`src/rtl/add_sum_accum.sv`:
```
// add_sum_accum: re-aligns an operand-valid strobe to a pipelined adder's sum, accumulates
// COUNT sums per block and offers each block total through a one-entry valid/ready slot.
module add_sum_accum #(
    parameter int WIDTH     = 16,
    parameter int ACC_WIDTH = 24,
    parameter int LAT       = 1,
    parameter int COUNT     = 8
) (
    input  logic                 clk,
    input  logic                 rst,
    input  logic                 in_valid,
    input  logic [WIDTH-1:0]     sum,
    output logic [ACC_WIDTH-1:0] acc_out,
    output logic                 acc_ovf,
    output logic                 acc_valid,
    input  logic                 acc_ready,
    output logic                 overrun
);
    localparam int CW  = (COUNT > 1) ? $clog2(COUNT) : 1;
    localparam int AW1 = ACC_WIDTH + 1;
    localparam logic [CW-1:0] LAST = CW'(COUNT - 1);

    typedef enum logic {EMPTY, FULL} slot_t;
    slot_t state, state_next;

    logic [LAT-1:0]       valid_pipe;
    logic [ACC_WIDTH-1:0] acc;
    logic                 acc_ovf_run;
    logic [CW-1:0]        count;
    logic                 sample_valid;
    logic                 complete;
    logic                 load;
    logic                 drop;
    logic [AW1-1:0]       add_full;
    logic [ACC_WIDTH-1:0] total;
    logic                 total_ovf;

    assign sample_valid = valid_pipe[LAT-1];
    assign complete     = sample_valid && (count == LAST);
    assign acc_valid    = (state == FULL);

    // sum is only consumed under sample_valid, so an undriven bus never reaches state.
    always_comb begin
        add_full  = {1'b0, acc} + AW1'(sum);
        total     = add_full[ACC_WIDTH-1:0];
        total_ovf = acc_ovf_run | add_full[ACC_WIDTH];
    end

    always_ff @(posedge clk) begin
        if (rst) begin
            valid_pipe <= '0;
        end else begin
            valid_pipe[0] <= in_valid;
            for (int i = 1; i < LAT; i++) begin
                valid_pipe[i] <= valid_pipe[i-1];
            end
        end
    end

    // Blocks are gapless: the completing sample clears the running state on the same edge.
    always_ff @(posedge clk) begin
        if (rst) begin
            acc         <= '0;
            acc_ovf_run <= 1'b0;
            count       <= '0;
        end else if (sample_valid) begin
            if (complete) begin
                acc         <= '0;
                acc_ovf_run <= 1'b0;
                count       <= '0;
            end else begin
                acc         <= total;
                acc_ovf_run <= total_ovf;
                count       <= count + 1'b1;
            end
        end
    end

    always_comb begin
        state_next = state;
        load       = 1'b0;
        drop       = 1'b0;
        case (state)
            EMPTY: begin
                if (complete) begin
                    state_next = FULL;
                    load       = 1'b1;
                end
            end
            FULL: begin
                if (acc_ready) begin
                    if (complete) begin
                        load = 1'b1;
                    end else begin
                        state_next = EMPTY;
                    end
                end else if (complete) begin
                    drop = 1'b1;
                end
            end
            default: state_next = EMPTY;
        endcase
    end

    always_ff @(posedge clk) begin
        if (rst) begin
            state   <= EMPTY;
            acc_out <= '0;
            acc_ovf <= 1'b0;
            overrun <= 1'b0;
        end else begin
            state <= state_next;
            if (load) begin
                acc_out <= total;
                acc_ovf <= total_ovf;
            end
            if (drop) begin
                overrun <= 1'b1;
            end
        end
    end

endmodule

```
`config.mk`:
```
export PLATFORM = asap7
export DESIGN_NAME = add_sum_accum
export DESIGN_NICKNAME = d
export VERILOG_FILES = /design/src/rtl/add_sum_accum.sv
export SDC_FILE = /design/constraint.sdc
export NUM_CORES = 1
export LEC_CHECK = 0
export ABC_CLOCK_PERIOD_IN_PS = 380
export BUFFER_PORTS_ARGS = -buffer_cell BUFx2_ASAP7_75t_R
export CORE_MARGIN = 1.5
export CORE_UTILIZATION = 59
export CORNER = BC
export DETAILED_ROUTE_END_ITERATION = 16
export PLACE_DENSITY = 0.82
export SLEW_MARGIN = 20
export SYNTH_ARGS = -nofsm -noshare
export SYNTH_HDL_FRONTEND = slang
export SYNTH_SLANG_ARGS = --single-unit
```
`constraint.sdc`:
```
# times in ps, capacitances in fF
create_clock -name clk -period 380 [get_ports clk]
set_clock_uncertainty 15 [all_clocks]
set_input_delay 57 -clock clk [delete_from_list [all_inputs] [get_ports clk]]
set_output_delay 57 -clock clk [all_outputs]
set_load 3 [all_outputs]
```
==> impl_metrics.csv, run 1 <==
group,metric,value,unit
status,status,"complete, no violations",
setup_path,ff2ff_path_depth,10,
global_route,grt_usage,8.29,%
global_route,grt_pass1_vias,3832,
clock_network,root_buffer,"BUFx2",
synthesis,synth.avg_cell_area,0.123,um^2
clock_network,cts.sinks,56,
power,p_leak,0.0404,uW
power,seqPwrFrac,44.7,%
hold_path,hold_class,"in -> reg",
setup_path,worstSetupEndpointType,"flop",
setup_path,crit_required,402,ps
power,pwr-share-clk,32.8,%
synthesis,synth_cells,439,
clock_network,htreeDepth,2,
timing,clock.fmax,3390,MHz
synthesis,synth_warnings,1,
setup_path,path_class,"reg -> reg",
setup_path,start_kind,"flop",
clock_network,worstSkewPairLatency,46,ps
global_route,gr-total-overflow,0,
cells_and_area,area_growth,10.8,%
synthesis,yosys.area.top_type_share,30.2,%
timing,finalCritPeriodShare,77.7,%
synthesis,ys_ff_latch,56,
floorplanning,die_w,12.6,um
timing,grt_setup_unrepaired,"no",
synthesis,synthesis.area,54.0,um^2
setup_path,worstPathMaxFanout,5,
routing,finalWirelength,1.10,mm
clock_network,cts_setup_buffers,0,
routing,drtIter0Drc,44,
clock_network,numCtsBuffers,5,
job,drv_cap,0,
setup_path,reg2reg_from,"acc[0]",
synthesis,synth_area_leaders,"DFFHQNx1 30%, XNOR2x2 8.0%, AND2x2 5.7%, INVx1 5.3%, OA211x2 4.3%",
routing,drc,0,
timing,setup_violations,0,
synthesis,yosysUniqueCellTypes,38,
routing,ant_nets,0,
power,p_sw,145,uW
setup_path,r2r-end,"acc_ovf_run",
routing,via_per_inst,7.30,
place,dp_slack,57.5,ps
place,routabilityCongestion,0.558,
timing,setup-tns-final,0,ps
timing,slew_viol_final,0,
clock_network,clk_path_buf_depth,2,
floorplanning,core,87.2,um^2
timing,worst_pin_slew,144,ps
power,intPower,379,uW
power,pwr-share-comb,22.5,%
global_route,grt_pass1_wl,1.78,mm
cells_and_area,drive_gt1_share,38.0,%
hold_path,min_from,"in_valid",
timing,relSlewSlack,54.9,%
timing,hold_violations,0,
cells_and_area,nNetsFinal,501,
hold_path,holdPathEnd,"sample_valid",
cells_and_area,stdcell_area,59.9,um^2
power,powerDensity,8760,nW/um^2
setup_path,cp.arrival,317,ps
floorplanning,io_pins,47,
global_route,grt_start_max_net_pins,30,
power,ir_worst_vdd,0.00248,V
hold_path,holdPathStages,3,
place,portBuffers,46,
synthesis,yosysTopAreaCell,"DFFHQNx1",
routing,vias,4010,
setup_path,r2r_setup_slack,85,ps
floorplanning,dieArea,158,um^2
timing,fin_crit,295,ps
synthesis,ys_async_sr_fraction,0,%
clock_network,clk_pin_slew,42,ps
floorplanning,fp.dieH,12.6,um
synthesis,yosysSeqAreaShare,30.2,%
synthesis,syn-num-nets,460,
timing,setup_ws,84.9,ps
place,dp_hpwl,836,um
clock_network,cts_tree,"built",
routing,wire_per_inst,2.00,um
routing,dr.pass1.iters,2,
floorplanning,rows,34,
synthesis,ys_dominant_reg_cell,"DFFHQNx1",
power,swShare,27.7,%
place,placed_cell_area,58.4,um^2
cells_and_area,diodes,0,
floorplanning,start_util,61.9,%
-- cell type report --
type,count,area [um^2]
multi-input cells,301,33.6
fillers,475,27.4
flip-flops and latches,56,16.3
repair buffers,50,3.69
inverters,66,2.90
well taps,68,1.98
clock buffers,7,1.24
clock inverters,1,0.102
-- timing repair --
action | in CTS | in global routing
hold buffers | 0 | 1
endpoints found under the hold margin | 0 | 1
resized for setup | 0 | 0
-- cell usage after synthesis (14+ instances only) --
cell type / n
INVx1: 65
DFFHQNx1: 56
AND2x2: 35
XNOR2x2: 27
NAND2x1: 26
AO21x1: 25
NOR2x1: 21
AND3x1: 20
OA211x2: 20
OA21x2: 17
AO22x1: 16
BUFx2: 16
OR3x1: 14
-- worst max-delay path by stage --
stage | from | cells after the start | end | slack (ps)
floorplan | sum[0] | 11 | acc_out[20] | 86
global placement | sum[0] | 12 | acc_out[20] | 64
detailed placement | sum[0] | 12 | acc_out[20] | 58
CTS | acc[0] | 10 | acc_out[20] | 85
global route | acc[0] | 10 | acc_ovf_run | 77
finish | acc[0] | 10 | acc_ovf_run | 85
-- layout by cell type, fill, tap and decap left out, drive strengths merged, types with 16 or more instances in the layout --
master,synthesis,layout
AND3,22,22
AO21,25,25
NAND2,26,26
INV,66,67
NOR2,21,21
XNOR2,33,33
AND2,35,35
OA211,20,20
DFFHQN,56,56
OA21,17,17
AO22,16,16
BUF,16,57
-- through the flow --
| step | power (uW) | hold slack (ps) | std cells | util (%) |
|---|---|---|---|---|
| 2_1_floorplan | 343 | 20.4 | 439 | - |
| 3_3_place_gp | 358 | 21.3 | 540 | 67.0 |
| 3_5_place_dp | 360 | 22.3 | 540 | 67.0 |
| 4_1_cts | 523 | 3.17 | 548 | 68.5 |
| 5_1_grt | 536 | 11.6 | 549 | 68.6 |
| 6_report | 524 | 14.9 | 549 | 68.6 |
-- registers in the layout, summed over array words and instances, names as in the netlist --
register and cells:
acc_valid 1, count 3, acc_ovf_run 1, sample_valid 1, acc_ovf 1, acc_out 24
overrun 1, acc 24
-- routing by layer --
layer	routed length (um)	share of wire [%]	global-route usage, %
M7	0	0	0
M6	0	0	0
M5	25	2.3	1.64
M4	112	10	2.16
M3	565	51	18.0
M2	396	36	18.0
-- critical path: stages (launching register included) --
cell and delay (ps):
DFFHQNx1 55, NOR2x1 18, FAx1 22, INVx1 15, AO221x2 26, AND4x1 24, OR2x6 18, AO221x2 30
AND4x1 26, AO21x1 15, AND3x2 20
-- logic make-up (layout without fill, tap and decap cells) --
family	Yosys count	after routing	share of synthesized area (%)
and+or+nand+nor	146	146	24.8
DFF	56	56	30.2
buffers and inverters	82	124	7.53
xor gates and xnor gates	37	37	11.2
AOI/OAI and AO/OA	116	116	25.6
adders and majority gates	2	2	0.621
-- power groups by stage --
stage / registers (uW) / clock network [uW] / logic, uW
6_report: 235 / 172 / 118
4_1_cts: 234 / 171 / 117
2_1_floorplan: 242 / 0 / 101
3_5_place_dp: 243 / 0 / 117
5_1_grt: 235 / 178 / 123
3_3_place_gp: 243 / 0 / 116
Power figures use the tool's default switching activity.
==> run 2: changes to the inputs <==
Settings changed: ABC_AREA set to 1, ABC_CLOCK_PERIOD_IN_PS 380 to 240, CORE_UTILIZATION 59 to 54, PLACE_DENSITY 0.82 to 0.79.
Clock period 380 ps to 240 ps, I/O delays scaled along.
==> run 2 against run 1 <==
The run now ends with setup timing unresolved. Synthesized area is 9.9% higher. Global-route usage decreased by 0.52 points. Register-to-register slack got worse by 90 ps. Final area is 13% higher. Largest power group unchanged.
==> impl_metrics.csv, run 2 <==
group,metric,value,unit
setup_path,crit_chain,"INVx1 > AND2x4 > FAx1 > NOR3x1 > BUFx3 > OAI21x1 > OA21x2 > XOR2x2 > NAND2x1 > AOI21x1",
timing,grt_setup_unrepaired,"yes",
clock_network,htreeDepth,2,
status,status,"complete, but fails checks",
setup_path,path_class,"reg -> reg",
setup_path,slowest_stage,"DFFHQNx1",
routing,drtIter0Drc,55,
synthesis,synth_area_leaders,"DFFHQNx1 28%, AOI21x1 12%, NOR2x1 8.7%, NAND2x1 7.5%, INVx1 6.5%",
timing,setup_ws,-4.59,ps
setup_path,cp.arrival,263,ps
power,swShare,31.9,%
clock_network,cts.sinks,56,
power,pwr-share-comb,27.2,%
cells_and_area,nNetsFinal,603,
setup_path,critPathMaxStageDelay,45,ps
floorplanning,io_pins,47,
cells_and_area,area_growth,14.0,%
cells_and_area,reg_top3,"acc x24, acc_out x24, count x3",
floorplanning,die_w,13.5,um
timing,setup_violations,1,
job,drv_cap,0,
clock_network,worstSkewPairLatency,48,ps
synthesis,synth.avg_cell_area,0.115,um^2
routing,finalWirelength,1.12,mm
global_route,grt_pass1_vias,4001,
timing,worst_pin_slew,101,ps
clock_network,root_buffer,"BUFx2",
clock_network,clk_path_buf_depth,2,
synthesis,yosys-top-cells-count,"88 x INVx1, 62 x AOI21x1, 59 x NOR2x1, 56 x DFFHQNx1, 51 x NAND2x1",
routing,wire_per_inst,1.70,um
synthesis,synthesis.area,59.4,um^2
power,p_leak,0.0462,uW
synthesis,ys_dominant_reg_cell,"DFFHQNx1",
cells_and_area,diodes,0,
hold_path,min_from,"in_valid",
floorplanning,dieArea,182,um^2
routing,ant_nets,0,
timing,fin_crit,245,ps
cells_and_area,final_common_cell,"INVx1",
power,intPower,574,uW
cells_and_area,stdcell_area,67.7,um^2
synthesis,synth_warnings,1,
synthesis,yosysUniqueCellTypes,28,
cells_and_area,mostFrequentLayoutCells,"85 x INVx1, 62 x AOI21x1, 59 x NOR2x1, 56 x DFFHQNx1, 54 x BUFx2",
global_route,grt_usage,7.77,%
floorplanning,core,107,um^2
setup_path,worstSetupEndpointType,"flop",
synthesis,syn-num-nets,538,
synthesis,yosysSeqAreaShare,27.5,%
power,seqPwrFrac,43.9,%
synthesis,synth_cells,517,
place,dp_hpwl,890,um
routing,drc,0,
timing,relSlewSlack,68.4,%
global_route,grt_pass1_wl,1.87,mm
cells_and_area,drive_gt1_share,32.9,%
status,failed_checks,"setup timing",
timing,hold_slack,6.14,ps
synthesis,yosysTopAreaCell,"DFFHQNx1",
power,p_sw,268,uW
place,routabilityCongestion,0.576,
clock_network,clk_pin_slew,41,ps
synthesis,ys_ff_latch,56,
floorplanning,rows,38,
global_route,gr-total-overflow,0,
timing,hold_violations,0,
place,portBuffers,46,
routing,via_per_inst,6.47,
setup_path,crit_required,258,ps
global_route,grt_start_max_net_pins,30,
floorplanning,fp.dieH,13.5,um
setup_path,reg2reg_from,"acc[0]",
routing,vias,4262,
timing,slew_viol_final,0,
setup_path,worstPathMaxFanout,3,
timing,finalCritPeriodShare,102,%
hold_path,hold_class,"in -> reg",
clock_network,numCtsBuffers,5,
place,placed_cell_area,65.1,um^2
setup_path,startpoint,"acc[0]",
floorplanning,start_util,55.5,%
power,powerDensity,12400,nW/um^2
power,ir_worst_vdd,0.00613,V
clock_network,cts_tree,"built",
setup_path,start_kind,"flop",
routing,dr.pass1.iters,2,
timing,clock.fmax,4090,MHz
synthesis,yosys.area.top_type_share,27.5,%
synthesis,synth.most_common_cell,"INVx1",
synthesis,ys_async_sr_fraction,0,%
power,pwr-share-clk,28.9,%
[run 2: cell types whose count changed after synthesis, sizes merged, moves of 13 or more]
cell   previous run  this run
OAI21             4        29
XNOR2            33         7
OR3              15         0
NOR2             21        64
XOR2              4        22
AOI21             7        62
AO22             16         3
NAND2            26        55
OA211            20         0
INV              66        99
[run 2: critical path, delay by kind of cell (launching register included)]
| kind | cells | cell delay [ps] |
|---|---|---|
| AO/OA/AOI/OAI | 3 | 46 |
| XOR/XNOR | 1 | 26 |
| adder cells (fa/ha/maj) | 1 | 23 |
| buffers and inverters | 2 | 29 |
| flip-flops | 1 | 45 |
| AND/OR/NAND/NOR | 3 | 47 |
[run 2: cell families after synthesis]
logic type	synth area share (%)
compound gates	28.1
xor+xnor	7.86
fa+ha+maj	0.565
buf+inv	9.18
flops	27.5
simple gates	26.8
[run 2: stage by stage]
step	util [%]	setup TNS, ps	total power [uW]	std cells	setup slack (ps)
finish	63.3	-4.59	843	659	-4.59
global route	63.3	-88.9	866	659	-11.9
CTS	62.4	0	838	650	0.00941
detailed placement	60.9	0	603	638	0.103
global placement	60.9	0	601	638	2.61
floorplan	-	0	570	517	7.23
[run 2: path summary, 6_finish.rpt]
| kind | to | slack, ps | cells after the start |
|---|---|---|---|
| setup reg to reg | acc[10] | -5 | 10 |
| hold reg to reg | acc_ovf_run | 29 | 1 |
| hold / removal | sample_valid | 6 | 4 |
| setup / recovery | acc[10] | -5 | 10 |
[run 2: repair_timing]
| action | in CTS | in global routing |
|---|---|---|
| hold buffers | 3 | 0 |
| hold endpoints to repair | 2 | 0 |
| endpoints found under the setup margin | 7 | 17 |
| resized for setup | 0 | 6 |
| cloned | 0 | 0 |
| pin swaps | 4 | 20 |
| setup buffers | 1 | 9 |
[run 2: power groups by stage]
stage / clock [uW] / combinational, uW / sequential [uW]
after floorplan: 0 / 187 / 383
after global placement: 0 / 218 / 383
after detailed placement: 0 / 220 / 383
after CTS: 246 / 222 / 370
after global routing: 256 / 239 / 371
final: 244 / 229 / 370
[run 2: area by class of cell]
cell class | instances | area, um^2
repair buffers | 71 | 5.55
clock buffers | 7 | 1.04
flip-flops and latches | 56 | 16.3
clock inverters | 1 | 0.321
inverters | 99 | 4.53
well taps | 76 | 2.22
multi-input cells | 349 | 37.7
fillers | 596 | 39.2
[run 2: metal layers]
metal	part of all wire, %	track usage (%)	wire length (um)	vias to the layer above
M7	0	0	0	-
M6	0	0	0	0
M5	2.1	1.66	24	0
M4	10	1.84	113	31
M3	47	14.9	523	215
M2	41	19.4	458	2272
M1	-	-	-	1744
==> run 3: changes to the inputs <==
==> constraint.sdc (replaced) <==
# times in ps, capacitances in fF
create_clock -name clk -period 240 [get_ports clk]
set_clock_uncertainty 15 [all_clocks]
set_input_delay 24 -clock clk [delete_from_list [all_inputs] [get_ports clk]]
set_output_delay 24 -clock clk [all_outputs]
set_load 3 [all_outputs]
==> run 3 against run 2 <==
The flow still finishes with violations (setup timing). Final area about the same. Fmax rose by 1.6%. Sequential share of layout area about the same. Hold slack lost 2.0 ps. Flip-flop and latch count is the same. Die area stayed put. Combinational power hardly changed. Power down 3.0%. Global-route usage is 0.12 points lower. Sequential power about the same. Largest cell class unchanged. Largest power group unchanged.
==> impl_metrics.csv, run 3 (synthesis results as in run 2) <==
group,metric,value,unit
status,status,"complete, but fails checks",
status,failed_checks,"setup timing",
place,dp_hpwl,885,um
timing,setup-tns-final,-0.622,ps
setup_path,start_kind,"flop",
routing,via_per_inst,6.32,
clock_network,cts_tree,"built",
clock_network,cts.sinks,56,
timing,setup_violations,1,
floorplanning,dieArea,182,um^2
setup_path,worstPathMaxFanout,5,
routing,finalWirelength,1.11,mm
floorplanning,fp.dieH,13.5,um
power,p_total,817,uW
power,pwr-share-comb,28.2,%
cells_and_area,diodes,0,
power,pwr-share-clk,26.6,%
timing,worst_pin_slew,101,ps
setup_path,critPathCapture,"acc[20]",
timing,clock.fmax,4160,MHz
routing,drc,0,
floorplanning,die_w,13.5,um
timing,slew_viol_final,0,
cells_and_area,finish.utilization,63.4,%
setup_path,startpoint,"acc[0]",
routing,drt-m2-wl,470,um
clock_network,root_buffer,"BUFx2",
routing,drtIter0Drc,26,
global_route,grt_pass1_wl,1.83,mm
floorplanning,start_util,55.5,%
clock_network,numCtsBuffers,5,
timing,grt_setup_unrepaired,"yes",
setup_path,worstSetupEndpointType,"flop",
timing,fin_crit,241,ps
floorplanning,io_pins,47,
setup_path,cp.arrival,259,ps
routing,m4_length,95,um
global_route,grt_usage,7.65,%
cells_and_area,multi_input_area,37.8,um^2
setup_path,ff2ff_path_depth,11,
routing,dr.pass1.iters,3,
clock_network,htreeDepth,2,
routing,wire_per_inst,1.67,um
power,seqPwrFrac,45.2,%
clock_network,worstSkewPairLatency,47,ps
routing,vias,4194,
clock_network,clk_path_buf_depth,2,
global_route,grt_start_max_net_pins,30,
cells_and_area,reg_top3,"acc x24, acc_out x24, count x3",
power,swShare,32.5,%
setup_path,r2r-end,"acc[20]",
cells_and_area,final_common_cell,"INVx1",
setup_path,r2r_setup_slack,-0.6,ps
place,routabilityCongestion,0.579,
cells_and_area,fillers,594,
power,ir_worst_vdd,0.00557,V
hold_path,min_from,"sum[1]",
timing,hold_violations,0,
power,p_sw,265,uW
timing,setup_ws,-0.622,ps
place,portBuffers,46,
routing,wl_m3,515,um
power,p_leak,0.0464,uW
global_route,gr-total-overflow,0,
cells_and_area,mostFrequentLayoutCells,"85 x INVx1, 62 x AOI21x1, 59 x NOR2x1, 58 x BUFx2, 56 x DFFHQNx1",
cells_and_area,nNetsFinal,608,
setup_path,crit_required,259,ps
cells_and_area,drive_gt1_share,33.5,%
power,powerDensity,12100,nW/um^2
global_route,grt_pass1_vias,3946,
floorplanning,core,107,um^2
setup_path,path_class,"reg -> reg",
setup_path,reg2reg_from,"acc[0]",
floorplanning,rows,38,
power,intPower,552,uW
cells_and_area,register_area,16.3,um^2
job,drv_cap,0,
cells_and_area,area_growth,14.1,%
hold_path,hold_class,"in -> reg",
clock_network,clk_pin_slew,40,ps
timing,finalCritPeriodShare,100,%
timing,relSlewSlack,68.4,%
routing,ant_nets,0,
run 3: metrics by stage:
step / area [um^2] / hold WS (ps) / setup slack, ps / instances
floorplan: 59.4 / 11.2 / 7.23 / 517
finish: 67.8 / 4.14 / -0.622 / 664
global placement: 65.3 / 23.2 / 3.72 / 640
global route: 67.8 / 4.39 / -7.00 / 664
CTS: 67.0 / 2.01 / -0.599 / 658
detailed placement: 65.3 / 23.4 / -0.0584 / 640
run 3: critical path: stages (launching register included):
cell and delay (ps):
DFFHQNx1 45, INVx1 10, AND2x4 16, FAx1 22
NOR3x1 24, NOR2x1 15, OAI21x1 14, AOI21x1 23
INVx2 10, NAND2x2 12, NAND3x1 9, AOI21x1 10
run 3: cell type report:
| type | count | area share [%] |
|---|---|---|
| Inverter | 99 | 6.69 |
| Timing Repair Buffer | 76 | 8.78 |
| Sequential cell | 56 | 24.1 |
| Multi-Input combinational cell | 349 | 55.7 |
| Clock buffer | 7 | 1.29 |
| Clock inverter | 1 | 0.151 |
| Tap cell | 76 | 3.27 |
run 3: metal layers:
layer | global-route usage [%] | up-vias | part of all wire (%)
M7 | 0 | - | 0
M6 | 0 | 0 | 0
M5 | 1.64 | 0 | 2.3
M4 | 1.57 | 31 | 8.6
M3 | 14.6 | 181 | 47
M2 | 19.3 | 2227 | 42
M1 | - | 1755 | -
run 3: worst min-delay path by stage:
stage                    to  slack, ps  depth (start not counted)
2_1_floorplan  sample_valid         11                          1
3_3_place_gp   sample_valid         23                          2
3_5_place_dp   sample_valid         23                          2
4_1_cts          acc_out[1]          2                          4
5_1_grt          acc_out[1]          4                          4
6_report         acc_out[1]          4                          4
run 3: repair_timing:
item,CTS,global route
endpoints found under the hold margin,4,0
endpoints found under the setup margin,9,19
hold buffers,6,0
setup buffers,4,6
pin swaps,5,24
gates resized for setup,0,6
run 3: power groups by stage:
stage | Clock (uW) | Sequential, uW | Combinational (uW)
after floorplan | 0 | 383 | 187
after CTS | 219 | 369 | 225
final | 217 | 370 | 231
after global routing | 228 | 370 | 241
after detailed placement | 0 | 383 | 221
after global placement | 0 | 382 | 219
